## config.mk

```make
export PLATFORM = asap7
export DESIGN_NAME = mii_tx_framer
export DESIGN_NICKNAME = d
export VERILOG_FILES = /design/src/rtl/mii_tx_pkg.sv /design/src/rtl/crc32_d4.sv /design/src/rtl/mii_tx_framer.sv
export SDC_FILE = /design/constraint.sdc
export NUM_CORES = 1
export LEC_CHECK = 0
export BUFFER_PORTS_ARGS = -buffer_cell BUFx2_ASAP7_75t_R
export CORE_ASPECT_RATIO = 0.5
export CORE_MARGIN = 1
export CORE_UTILIZATION = 62
export CORNER = TC
export DETAILED_ROUTE_END_ITERATION = 12
export PLACE_DENSITY = 0.83
export RECOVER_POWER = 100
export REMOVE_ABC_BUFFERS = 1
export SYNTH_ARGS = -nofsm -noshare
export SYNTH_HDL_FRONTEND = slang
export SYNTH_HIERARCHICAL = 1
export SYNTH_MINIMUM_KEEP_SIZE = 0
export SYNTH_SLANG_ARGS = --single-unit
```

## constraint.sdc

```tcl
# times in ps, capacitances in fF
create_clock -name phy_tx_clk -period 500 [get_ports phy_tx_clk]
set_input_delay 100 -clock phy_tx_clk [delete_from_list [all_inputs] [get_ports phy_tx_clk]]
set_output_delay 100 -clock phy_tx_clk [all_outputs]
set_load 5 [all_outputs]
```

## src/rtl/mii_tx_pkg.sv

```systemverilog
// mii_tx_pkg: shared states and constants for the MII transmit framer and CRC step
package mii_tx_pkg;
  typedef enum logic [2:0] {S_IDLE, S_PREAMBLE, S_SFD, S_DATA, S_PAD, S_FCS, S_IFG} state_t;
  localparam logic [31:0] CRC_POLY = 32'hEDB88320;
  localparam logic [31:0] CRC_INIT = 32'hFFFFFFFF;
  localparam logic [31:0] CRC_RESIDUE = 32'hDEBB20E3;
  localparam logic [3:0] NIB_PREAMBLE = 4'h5;
  localparam logic [3:0] NIB_SFD = 4'hD;
  localparam int STAT_UNDERRUN = 17;
  localparam int STAT_ERR = 16;
  localparam int STAT_LEN_MSB = 15;
endpackage

```

## src/rtl/crc32_d4.sv

```systemverilog
// crc32_d4: one reflected CRC-32 step over a nibble, LSB first
module crc32_d4
  import mii_tx_pkg::*;
(
  input  logic [31:0] i_crc,
  input  logic [3:0]  i_nib,
  output logic [31:0] o_crc
);
  logic [31:0] w_c;
  always_comb begin
    w_c = i_crc;
    for (int i = 0; i < 4; i++)
      w_c = (w_c >> 1) ^ ((w_c[0] ^ i_nib[i]) ? CRC_POLY : 32'h0);
  end
  assign o_crc = w_c;
endmodule

```

## src/rtl/mii_tx_framer.sv

```systemverilog
// mii_tx_framer: byte stream to MII nibbles with preamble/SFD, padding, FCS and IFG
module mii_tx_framer
  import mii_tx_pkg::*;
#(
  parameter int MIN_FRAME_BYTES = 60,
  parameter int PREAMBLE_NIBBLES = 15,
  parameter int IFG_NIBBLES = 24
) (
  input  logic        phy_tx_clk,
  input  logic        reset,
  input  logic [7:0]  tx_mac_data,
  input  logic        tx_mac_valid,
  input  logic        tx_mac_last,
  input  logic        tx_mac_err,
  output logic        tx_mac_ready,
  output logic        phy_tx_en,
  output logic [3:0]  phy_txd,
  output logic        phy_tx_err,
  output logic        tx_stat_valid,
  output logic [17:0] tx_stat_vector
);
  localparam logic [7:0] PRE_LAST = 8'(PREAMBLE_NIBBLES - 1);
  localparam logic [7:0] IFG_LAST = 8'(IFG_NIBBLES - 1);
  localparam logic [15:0] MIN_LEN = 16'(MIN_FRAME_BYTES);
  state_t r_state, w_state;
  logic [7:0] r_cnt, w_cnt, r_hold, w_hold;
  logic r_phase, w_phase, r_last, w_last, r_err, w_err, r_ur, w_ur, r_eflag, w_eflag;
  logic [15:0] r_bytes, w_bytes, w_bytes_inc;
  logic [16:0] w_len4;
  logic [31:0] r_crc, w_crc, w_crc_step;
  logic [3:0] w_nib, w_txd;
  logic w_accept, w_tx_en, w_tx_er, w_stat;
  assign tx_mac_ready = !reset && (r_state == S_IDLE || (r_state == S_DATA && r_phase && !r_last));
  assign w_accept = tx_mac_valid && tx_mac_ready;
  assign w_nib = r_state == S_PAD ? 4'h0 : (r_phase ? r_hold[7:4] : r_hold[3:0]);
  assign w_bytes_inc = r_bytes == 16'hFFFF ? r_bytes : r_bytes + 16'd1;
  assign w_len4 = {1'b0, r_bytes} + 17'd4;
  assign w_stat = w_state == S_IFG && r_state != S_IFG;
  crc32_d4 u_crc (.i_crc(r_crc), .i_nib(w_nib), .o_crc(w_crc_step));
  always_comb begin
    w_state = r_state;
    w_cnt = r_cnt + 8'd1;
    w_phase = r_phase;
    w_hold = r_hold;
    w_last = r_last;
    w_err = r_err;
    w_ur = r_ur;
    w_eflag = r_eflag;
    w_bytes = r_bytes;
    w_crc = r_crc;
    if (w_accept) begin
      w_hold = tx_mac_data;
      w_last = tx_mac_last;
      w_err = tx_mac_err;
      w_bytes = r_state == S_IDLE ? 16'd1 : w_bytes_inc;
      w_eflag = (r_state != S_IDLE && r_eflag) || tx_mac_err;
    end
    case (r_state)
      S_IDLE: if (w_accept) begin
        w_state = S_PREAMBLE;
        w_ur = 1'b0;
      end
      S_PREAMBLE: if (r_cnt == PRE_LAST) w_state = S_SFD;
      S_SFD: begin
        w_state = S_DATA;
        w_phase = 1'b0;
        w_crc = CRC_INIT;
      end
      S_DATA: begin
        w_phase = !r_phase;
        w_crc = w_crc_step;
        if (r_ur) w_state = S_IFG;
        else if (r_phase && r_last) w_state = r_bytes < MIN_LEN ? S_PAD : S_FCS;
        else if (r_phase && !tx_mac_valid) w_ur = 1'b1;
      end
      S_PAD: begin
        w_phase = !r_phase;
        w_crc = w_crc_step;
        if (r_phase) begin
          w_bytes = w_bytes_inc;
          if (w_bytes_inc >= MIN_LEN) w_state = S_FCS;
        end
      end
      // FCS streams out of the register low nibble first
      S_FCS: begin
        w_crc = r_crc >> 4;
        if (r_cnt == 8'd7) w_state = S_IFG;
      end
      S_IFG: if (r_cnt == IFG_LAST) w_state = S_IDLE;
      default: w_state = S_IDLE;
    endcase
    if (w_state != r_state) w_cnt = 8'd0;
    w_tx_en = w_state inside {S_PREAMBLE, S_SFD, S_DATA, S_PAD, S_FCS};
    w_txd = w_state == S_PREAMBLE ? NIB_PREAMBLE :
            w_state == S_SFD ? NIB_SFD :
            w_state == S_FCS ? ~w_crc[3:0] :
            (w_state == S_DATA && !w_ur) ? (w_phase ? w_hold[7:4] : w_hold[3:0]) : 4'h0;
    w_tx_er = w_state == S_DATA && (w_ur || w_err);
  end
  // outputs register the decode of the next state so pins line up with r_state
  always_ff @(posedge phy_tx_clk) begin
    if (reset) begin
      r_state <= S_IDLE;
      r_cnt <= '0;
      r_hold <= '0;
      r_phase <= 1'b0;
      r_last <= 1'b0;
      r_err <= 1'b0;
      r_ur <= 1'b0;
      r_eflag <= 1'b0;
      r_bytes <= '0;
      r_crc <= CRC_INIT;
      phy_tx_en <= 1'b0;
      phy_txd <= '0;
      phy_tx_err <= 1'b0;
      tx_stat_valid <= 1'b0;
      tx_stat_vector <= '0;
    end else begin
      r_state <= w_state;
      r_cnt <= w_cnt;
      r_hold <= w_hold;
      r_phase <= w_phase;
      r_last <= w_last;
      r_err <= w_err;
      r_ur <= w_ur;
      r_eflag <= w_eflag;
      r_bytes <= w_bytes;
      r_crc <= w_crc;
      phy_tx_en <= w_tx_en;
      phy_txd <= w_txd;
      phy_tx_err <= w_tx_er;
      tx_stat_valid <= w_stat;
      if (w_stat) begin
        tx_stat_vector[STAT_UNDERRUN] <= r_ur;
        tx_stat_vector[STAT_ERR] <= r_eflag;
        tx_stat_vector[STAT_LEN_MSB:0] <= r_ur ? r_bytes : (w_len4[16] ? 16'hFFFF : w_len4[15:0]);
      end
    end
  end
endmodule

```

==> results of run 1 <==
## registers in the layout, summed over array words and instances (netlist names), 3 cells and up
signal	cells
r_state	3
r_cnt	8
r_bytes	16
phy_txd	4
r_crc	32
tx_stat_vector	18
r_hold	8
## area by class of cell
class / instances / area share
tap: 60 / 0.0189
multi-input combinational: 466 / 0.559
clock inverter: 4 / 0.00931
inverter: 92 / 0.0435
timing repair buffer: 52 / 0.0424
sequential: 97 / 0.306
clock buffer: 12 / 0.0202
## synthesized netlist by cell type (all sizes together), types with 7 or more instances
cell type,instances
NOR2,27
AND2,28
OAI22,9
AO21,71
NAND2,24
XOR2,7
OR3,29
DFFHQN,97
AND4,7
INV,92
OAI21,50
BUF,50
OA21,51
OA211,25
OR4,14
AOI21,8
OR2,15
AND3,15
XNOR2,54
## kinds of logic after synthesis
family,Yosys count
flops,97
compound gates,230
buf+inv,142
simple gates,175
xor+xnor,61
## how the worst max path moves through the flow
stage / cells after the start / to / start
2_1_floorplan: 8 / r_cnt[2] / reset
3_3_place_gp: 8 / r_cnt[2] / r_bytes[5]
3_5_place_dp: 8 / r_cnt[2] / r_bytes[5]
4_1_cts: 8 / r_cnt[2] / r_bytes[4]
5_1_grt: 9 / r_bytes[7] / r_state[1]
6_report: 9 / r_bytes[7] / r_state[1]
## metrics by stage
stage	utilization	setup WS, ps	instances	instance area [sq um]	total power [uW]
3_3_place_gp	0.659	70.6	767	89.9	317
3_5_place_dp	0.659	66.8	767	89.9	317
5_1_grt	0.677	42.5	783	92.4	484
4_1_cts	0.679	64.3	783	92.7	475
2_1_floorplan	-	29.6	655	84.2	306
6_report	0.677	54.0	783	92.4	473
## per-layer routing
layer  wire length, microns  global-route usage  vias up
M5                       35              0.0190        0
M1                        -                   -     2401
M4                      122              0.0234       37
M7                        0                   0        -
M6                        0                   0        0
M2                      569               0.207     3196
M3                      765               0.198      311
## power by group through the flow
stage	combinational (uW)	sequential (uW)	clock, uW
finish	69.7	238	166
global route	72.6	238	174
CTS	69.9	238	168
detailed placement	69.8	248	0
global placement	69.1	248	0
floorplan	58.5	248	0
==> impl_metrics.toml, run 1 <==
[setup_path]
reg2reg_from = "r_state[1]"
critPathLaunchType = "flip-flop"
critPathTopFamily = "simple AND/OR/NAND/NOR gates"
worst-path-buf-inv = 3
cp-end-kind = "flip-flop"
r2r-end = "r_bytes[7]"
r2r_cells = 9
cp.required_ps = 555
critical_path.max_fanout = 28
cpMostUsedCell = "BUFx2"
max_stage_delay_ps = 72
cp_cell_sequence = "BUFx2 > NOR2x1 > AO31x2 > NAND3x1 > BUFx2 > NAND2x1 > AND2x2 > OR3x1 > INVx1"
rrSetupSlack_ps = 54
arrival_ps = 501
crit_slowest_cell = "DFFHQNx1"
path_class = "reg2reg"

[route]
viasPerCell = 7.59
first_iter_violations = 89
final_antenna_net_count = 0
drcViolationCount = 0
wirelength_mm = 1.49
wl_per_cell_microns = 1.91
vias = 5945
drt_pass1_iterations = 4

[global_routing]
grt_usage = 0.0929
grt_pass1_vias = 5534
grt_max_degree = 30
grt_pass1_wl_mm = 2.48
grt_overflow = 0

[final_layout]
nets = 731
syn_to_final_growth_pct = 4.66
n_fill_cell = 689
diodes = 0
layout_commonest_cell = "DFFHQNx1"
multi_input_area_sq_um = 51.7
regArea_sq_um = 28.3
final_cell_mix = "97 x DFFHQNx1, 92 x INVx1, 71 x AO21x1"
drive_above_1_share = 0.344

[synthesis]
synth_compound_area_frac = 0.284
ys_seq_elements = 97
synth_area_leaders = "DFFHQNx1 32%, XNOR2x2 8.4%, AO21x1 7.0%"
synth_seq_area_share = 0.320
synth_xor_area_frac = 0.112
synthAdderAreaFrac = 0
synthFlopType = "DFFHQNx1"
synth_top_area_cell = "DFFHQNx1"
synth_cell_types = 45
syn-cell-area_sq_um = 88.3
synthSimpleGateAreaFrac = 0.192
synthArstFlopShare = 0
synth_comb_area_leader = "compound AO/OA/AOI/OAI gates"
yosysWarnings = 33
postSynthCellCount = 705
synth.top_cell.area_share = 0.320
synth.avg_cell_area_sq_um = 0.125

[placed_design]
place_congestion = 0.532
portBuffers = 38
place_hpwl_mm = 1.05

[die]
start_util = 0.647
die_y_microns = 10.4
io_pins = 39
die_x_microns = 18.9
dieArea_sq_um = 197
placement_rows = 30
core_area_sq_um = 136

[pwr]
irDropWorstVdd_mv = 1.50
internal_power_uw = 349
p_leak_uw = 0.0901
p_comb_frac = 0.147
powerDensity_nw_per_um2 = 5120
switchingPower_uw = 124
seqPwrFrac = 0.502
p_clk_frac = 0.351
netSwitchingFraction = 0.263

[clock_network]
post-cts-setup-buffers = 0
path_clk_slew_ps = 33
htree_levels = 3
cts_tree = "built"
cts_buffers = 9
ctsResizeCount = 0
cts_hold_buf = 0
clk_latency_ps = 68
clock_sinks = 97
cts_max_path_buffers = 2
clock_tree.root_cell = "BUFx4"

[sta]
finalSetupViolations = 0
slew-limit-headroom = 0.394
period_share = 0.892
finalClockSkew_ps = 6.07
fin_tns_setup_ps = 0
slew_violations = 0
grt_setup_unrepaired = "no"
fin_crit_ps = 446
worstMarginPinSlew_ps = 194
final-hold-violation-count = 0
whs_ps = 49.0
max_freq_ghz = 2.24

[min_path]
hp-class = "reg2reg"
min_to = "tx_stat_vector[16]"
min_path_cells = 1
hp-start = "r_eflag"

[outcome]
outcome = "finished, final reports clean"

[flow_run]
drv_cap = 0
No activity file was read; power rests on OpenSTA's default activity.
==> run 2, diff against run 1 <==
- BUFFER_PORTS_ARGS: -buffer_cell BUFx2_ASAP7_75t_R -> unset
- CORE_UTILIZATION: 62 -> 64
- DONT_BUFFER_PORTS: unset -> 1
- PLACE_DENSITY: 0.83 -> 0.82
==> impl_metrics.toml, run 2 (synthesis gave the netlist of run 1 again) <==
[clock_network]
path_clk_slew_ps = 33
cts_max_path_buffers = 2
clock_sinks = 97
clock_tree.root_cell = "BUFx4"
ctsResizeCount = 0
cts_hold_buf = 0
clk_latency_ps = 68
cts_buffers = 9
htree_levels = 3
cts_tree = "built"
post-cts-setup-buffers = 0

[placed_design]
placedCellCount = 729
place_hpwl_mm = 1.03
portBuffers = 0
place_congestion = 0.543

[pwr]
p_leak_uw = 0.0857
internal_power_uw = 332
switchingPower_uw = 126
seqPwrFrac = 0.519
p_clk_frac = 0.338
irDropWorstVdd_mv = 2.26
powerDensity_nw_per_um2 = 5120
p_comb_frac = 0.143
netSwitchingFraction = 0.276

[flow_run]
drv_cap = 0

[setup_path]
cp-end-kind = "flip-flop"
critical_path.max_fanout = 20
arrival_ps = 501
critPathLaunchType = "flip-flop"
path_class = "reg2reg"
cp.required_ps = 553
r2r_cells = 8

[global_routing]
grt_overflow = 0
grt_usage = 0.0928
grt_pass1_vias = 5299
grt_pass1_wl_mm = 2.39
grt_max_degree = 30

[sta]
worstMarginPinSlew_ps = 195
finalClockSkew_ps = 5.70
slew-limit-headroom = 0.389
max_freq_ghz = 2.23
slew_violations = 0
final-hold-violation-count = 0
fin_crit_ps = 449
fin_tns_setup_ps = 0
period_share = 0.897
finalSetupViolations = 0
grt_setup_unrepaired = "no"

[final_layout]
layout_commonest_cell = "DFFHQNx1"
instances_no_fill = 745
n_fill_cell = 709
largest_register = "r_crc"
final_cell_mix = "97 x DFFHQNx1, 92 x INVx1, 71 x AO21x1"
nets = 693
diodes = 0
top_regs = "r_crc: 32 flops, tx_stat_vector: 18 flops, r_bytes: 16 flops"
drive_above_1_share = 0.308
final_util = 0.666
syn_to_final_growth_pct = 1.24
largest_reg_flops = 32

[route]
drcViolationCount = 0
routed-wl-m4_microns = 126
wl_per_cell_microns = 1.96
first_iter_violations = 147
vias = 5748
m2_length_microns = 556
drt_pass1_iterations = 4
wirelength_mm = 1.46
highest_layer = "M5"
final_antenna_net_count = 0
route.m3.wl_microns = 742
viasPerCell = 7.72

[die]
dieArea_sq_um = 192
io_pins = 39
die_y_microns = 10.3
placement_rows = 30
die_x_microns = 18.6
core_area_sq_um = 134
start_util = 0.658

[min_path]
hp-class = "in2reg"
min_path_cells = 1

[outcome]
outcome = "finished, final reports clean"
-- run 2: worst paths after layout --
check | from | to | slack [ps]
max | r_state[1] | tx_stat_vector[8] | 51
max reg2reg | r_state[1] | tx_stat_vector[8] | 51
min | reset | r_eflag | 24
min reg2reg | tx_stat_vector[6] | tx_stat_vector[6] | 50
-- run 2: routing by layer --
layer  vias to the layer above  GRT usage
M1                        2322          -
M2                        3107      0.209
M3                         285      0.194
M4                          34     0.0260
M5                           0     0.0188
M6                           0          0
M7                           -          0
-- run 2: layout make-up --
| cell class | instances | area [sq um] | share of cell area |
|---|---|---|---|
| multi-input cells | 466 | 51.7 | 0.578 |
| clock inverters | 5 | 1.02 | 0.0114 |
| flip-flops and latches | 97 | 28.3 | 0.316 |
| well taps | 60 | 1.75 | 0.0196 |
| repair buffers | 14 | 1.14 | 0.0127 |
| inverters | 92 | 4.02 | 0.0450 |
| clock buffers | 11 | 1.47 | 0.0165 |
-- run 2: worst max-delay path, stage by stage, from the launching register on --
cell and delay, ps:
DFFHQNx1 58, BUFx2 46, INVx1 44, AND3x1 39, AO32x1 40, NOR3x1 40
OR4x1 88, BUFx2 49, OAI22x1 17
-- run 2: per-stage QoR --
stage,power (uW),instance area (sq um),setup WS (ps),hold WS (ps)
finish,458,89.4,51.3,24.2
global route,469,89.4,40.1,20.6
CTS,460,89.7,65.4,22.6
detailed placement,313,87.2,67.4,51.8
global placement,313,87.2,70.9,51.3
floorplan,306,84.2,29.6,50.2
-- run 2: power by group through the flow --
stage / Sequential, uW / Clock, uW / Combinational [uW]
2_1_floorplan: 248 / 0 / 58.5
3_3_place_gp: 248 / 0 / 65.1
3_5_place_dp: 248 / 0 / 65.6
4_1_cts: 238 / 156 / 65.8
5_1_grt: 238 / 163 / 68.4
6_report: 238 / 155 / 65.4
==> run 3, diff against run 2 <==
- CORE_UTILIZATION: 64 -> 28
- PLACE_DENSITY: 0.82 -> 0.44
==> impl_metrics.toml, run 3 (synthesis gave the netlist of run 1 again) <==
[sta]
period_share = 0.885
fin_crit_ps = 442
worstMarginPinSlew_ps = 207
fin_tns_setup_ps = 0
max_freq_ghz = 2.26
finalSetupViolations = 0
slew-limit-headroom = 0.353
slew_violations = 0
finalClockSkew_ps = 4.09
final-hold-violation-count = 0
grt_setup_unrepaired = "no"

[clock_network]
cts_buffers = 9
path_clk_slew_ps = 19
ctsResizeCount = 0
clk_latency_ps = 59
cts_max_path_buffers = 2
clock_sinks = 97
clock_tree.root_cell = "BUFx8"
htree_levels = 3
post-cts-setup-buffers = 0
cts_hold_buf = 0
cts_tree = "built"

[outcome]
outcome = "finished, final reports clean"

[setup_path]
cp.required_ps = 546
critical_path.max_fanout = 9
critPathTopFamily = "simple AND/OR/NAND/NOR gates"
worst-path-buf-inv = 0
path_class = "reg2reg"
arrival_ps = 488
cp_cell_sequence = "OR4x1 > OR3x1 > XNOR2x2 > AND5x1 > AND5x1 > OA21x2 > OA211x2 > AND3x2"
max_stage_delay_ps = 77
cp-end-kind = "flip-flop"
critPathLaunchType = "flip-flop"
cpMostUsedCell = "AND5x1"
crit_slowest_cell = "OR4x1"

[pwr]
irDropWorstVdd_mv = 2.06
p_leak_uw = 0.0881
powerDensity_nw_per_um2 = 5730

[final_layout]
drive_above_1_share = 0.310
diodes = 0
largest_reg_flops = 32
top_regs = "r_crc: 32 flops, tx_stat_vector: 18 flops, r_bytes: 16 flops"
nets = 695
final_cell_mix = "97 x DFFHQNx1, 92 x INVx1, 71 x AO21x1"
syn_to_final_growth_pct = 3.40
layout_commonest_cell = "DFFHQNx1"
largest_register = "r_crc"
n_fill_cell = 1418
final_area_sq_um = 91.3

[min_path]
hp-class = "in2reg"

[global_routing]
grt_usage = 0.0578
grt_pass1_wl_mm = 2.82
grt_max_degree = 30
grt_overflow = 0
grt_pass1_vias = 5389

[route]
drcViolationCount = 0
drt_pass1_iterations = 3
viasPerCell = 7.33
wl_per_cell_microns = 2.33
first_iter_violations = 120
vias = 5712
final_antenna_net_count = 0
wirelength_mm = 1.81

[die]
start_util = 0.284
die_x_microns = 27.1
core_area_sq_um = 311
dieArea_sq_um = 395
die_y_microns = 14.6
placement_rows = 46
io_pins = 39

[flow_run]
drv_cap = 0

[placed_design]
place_hpwl_mm = 1.26
place_congestion = 0.538
placed_cell_area_sq_um = 88.3
portBuffers = 0
## run 3: final cells by class
type / instances / area, sq um / share of cell area
clock inverters: 2 / 0.219 / 0.00240
clock buffers: 14 / 3.08 / 0.0337
multi-input cells: 466 / 51.7 / 0.566
well taps: 92 / 2.68 / 0.0294
repair buffers: 16 / 1.31 / 0.0144
flip-flops and latches: 97 / 28.3 / 0.310
inverters: 92 / 4.02 / 0.0441
## run 3: worst paths after layout
check                startpoint                  to  slack (ps)  cells after the start
max                  r_bytes[5]            r_cnt[4]          58                      8
max reg2reg          r_bytes[5]            r_cnt[4]          58                      8
min reg2reg  tx_stat_vector[13]  tx_stat_vector[13]          51                      1
min                       reset         r_bytes[10]          39                      1
## run 3: power by group
group	switching, uW	internal, uW	total (uW)
clock network	88.8	129	218
logic	32.2	34.2	66.4
registers	4.61	234	239
total	126	398	523
## run 3: per-layer routing
metal / GRT usage / wire [microns] / vias to the layer above
M1: - / - / 2326
M2: 0.128 / 784 / 3157
M3: 0.114 / 867 / 184
M4: 0.0200 / 99 / 45
M5: 0.0184 / 61 / 0
M6: 0 / 0 / 0
M7: 0 / 0 / -
## run 3: worst register-to-register path, stage by stage (launching register included)
cell,delay [ps]
DFFHQNx1,74
OR4x1,77
OR3x1,51
XNOR2x2,33
AND5x1,41
AND5x1,48
OA21x2,28
OA211x2,43
AND3x2,36
## run 3: metrics by stage
stage / std cells / hold slack [ps] / worst slack [ps] / util / total power [uW]
2_1_floorplan: 655 / 50.2 / 29.6 / - / 306
3_3_place_gp: 763 / 51.3 / 66.8 / 0.284 / 315
3_5_place_dp: 763 / 51.9 / 64.1 / 0.284 / 315
4_1_cts: 779 / 34.2 / 64.3 / 0.294 / 529
5_1_grt: 779 / 32.5 / 47.7 / 0.293 / 539
6_report: 779 / 39.4 / 57.6 / 0.293 / 523
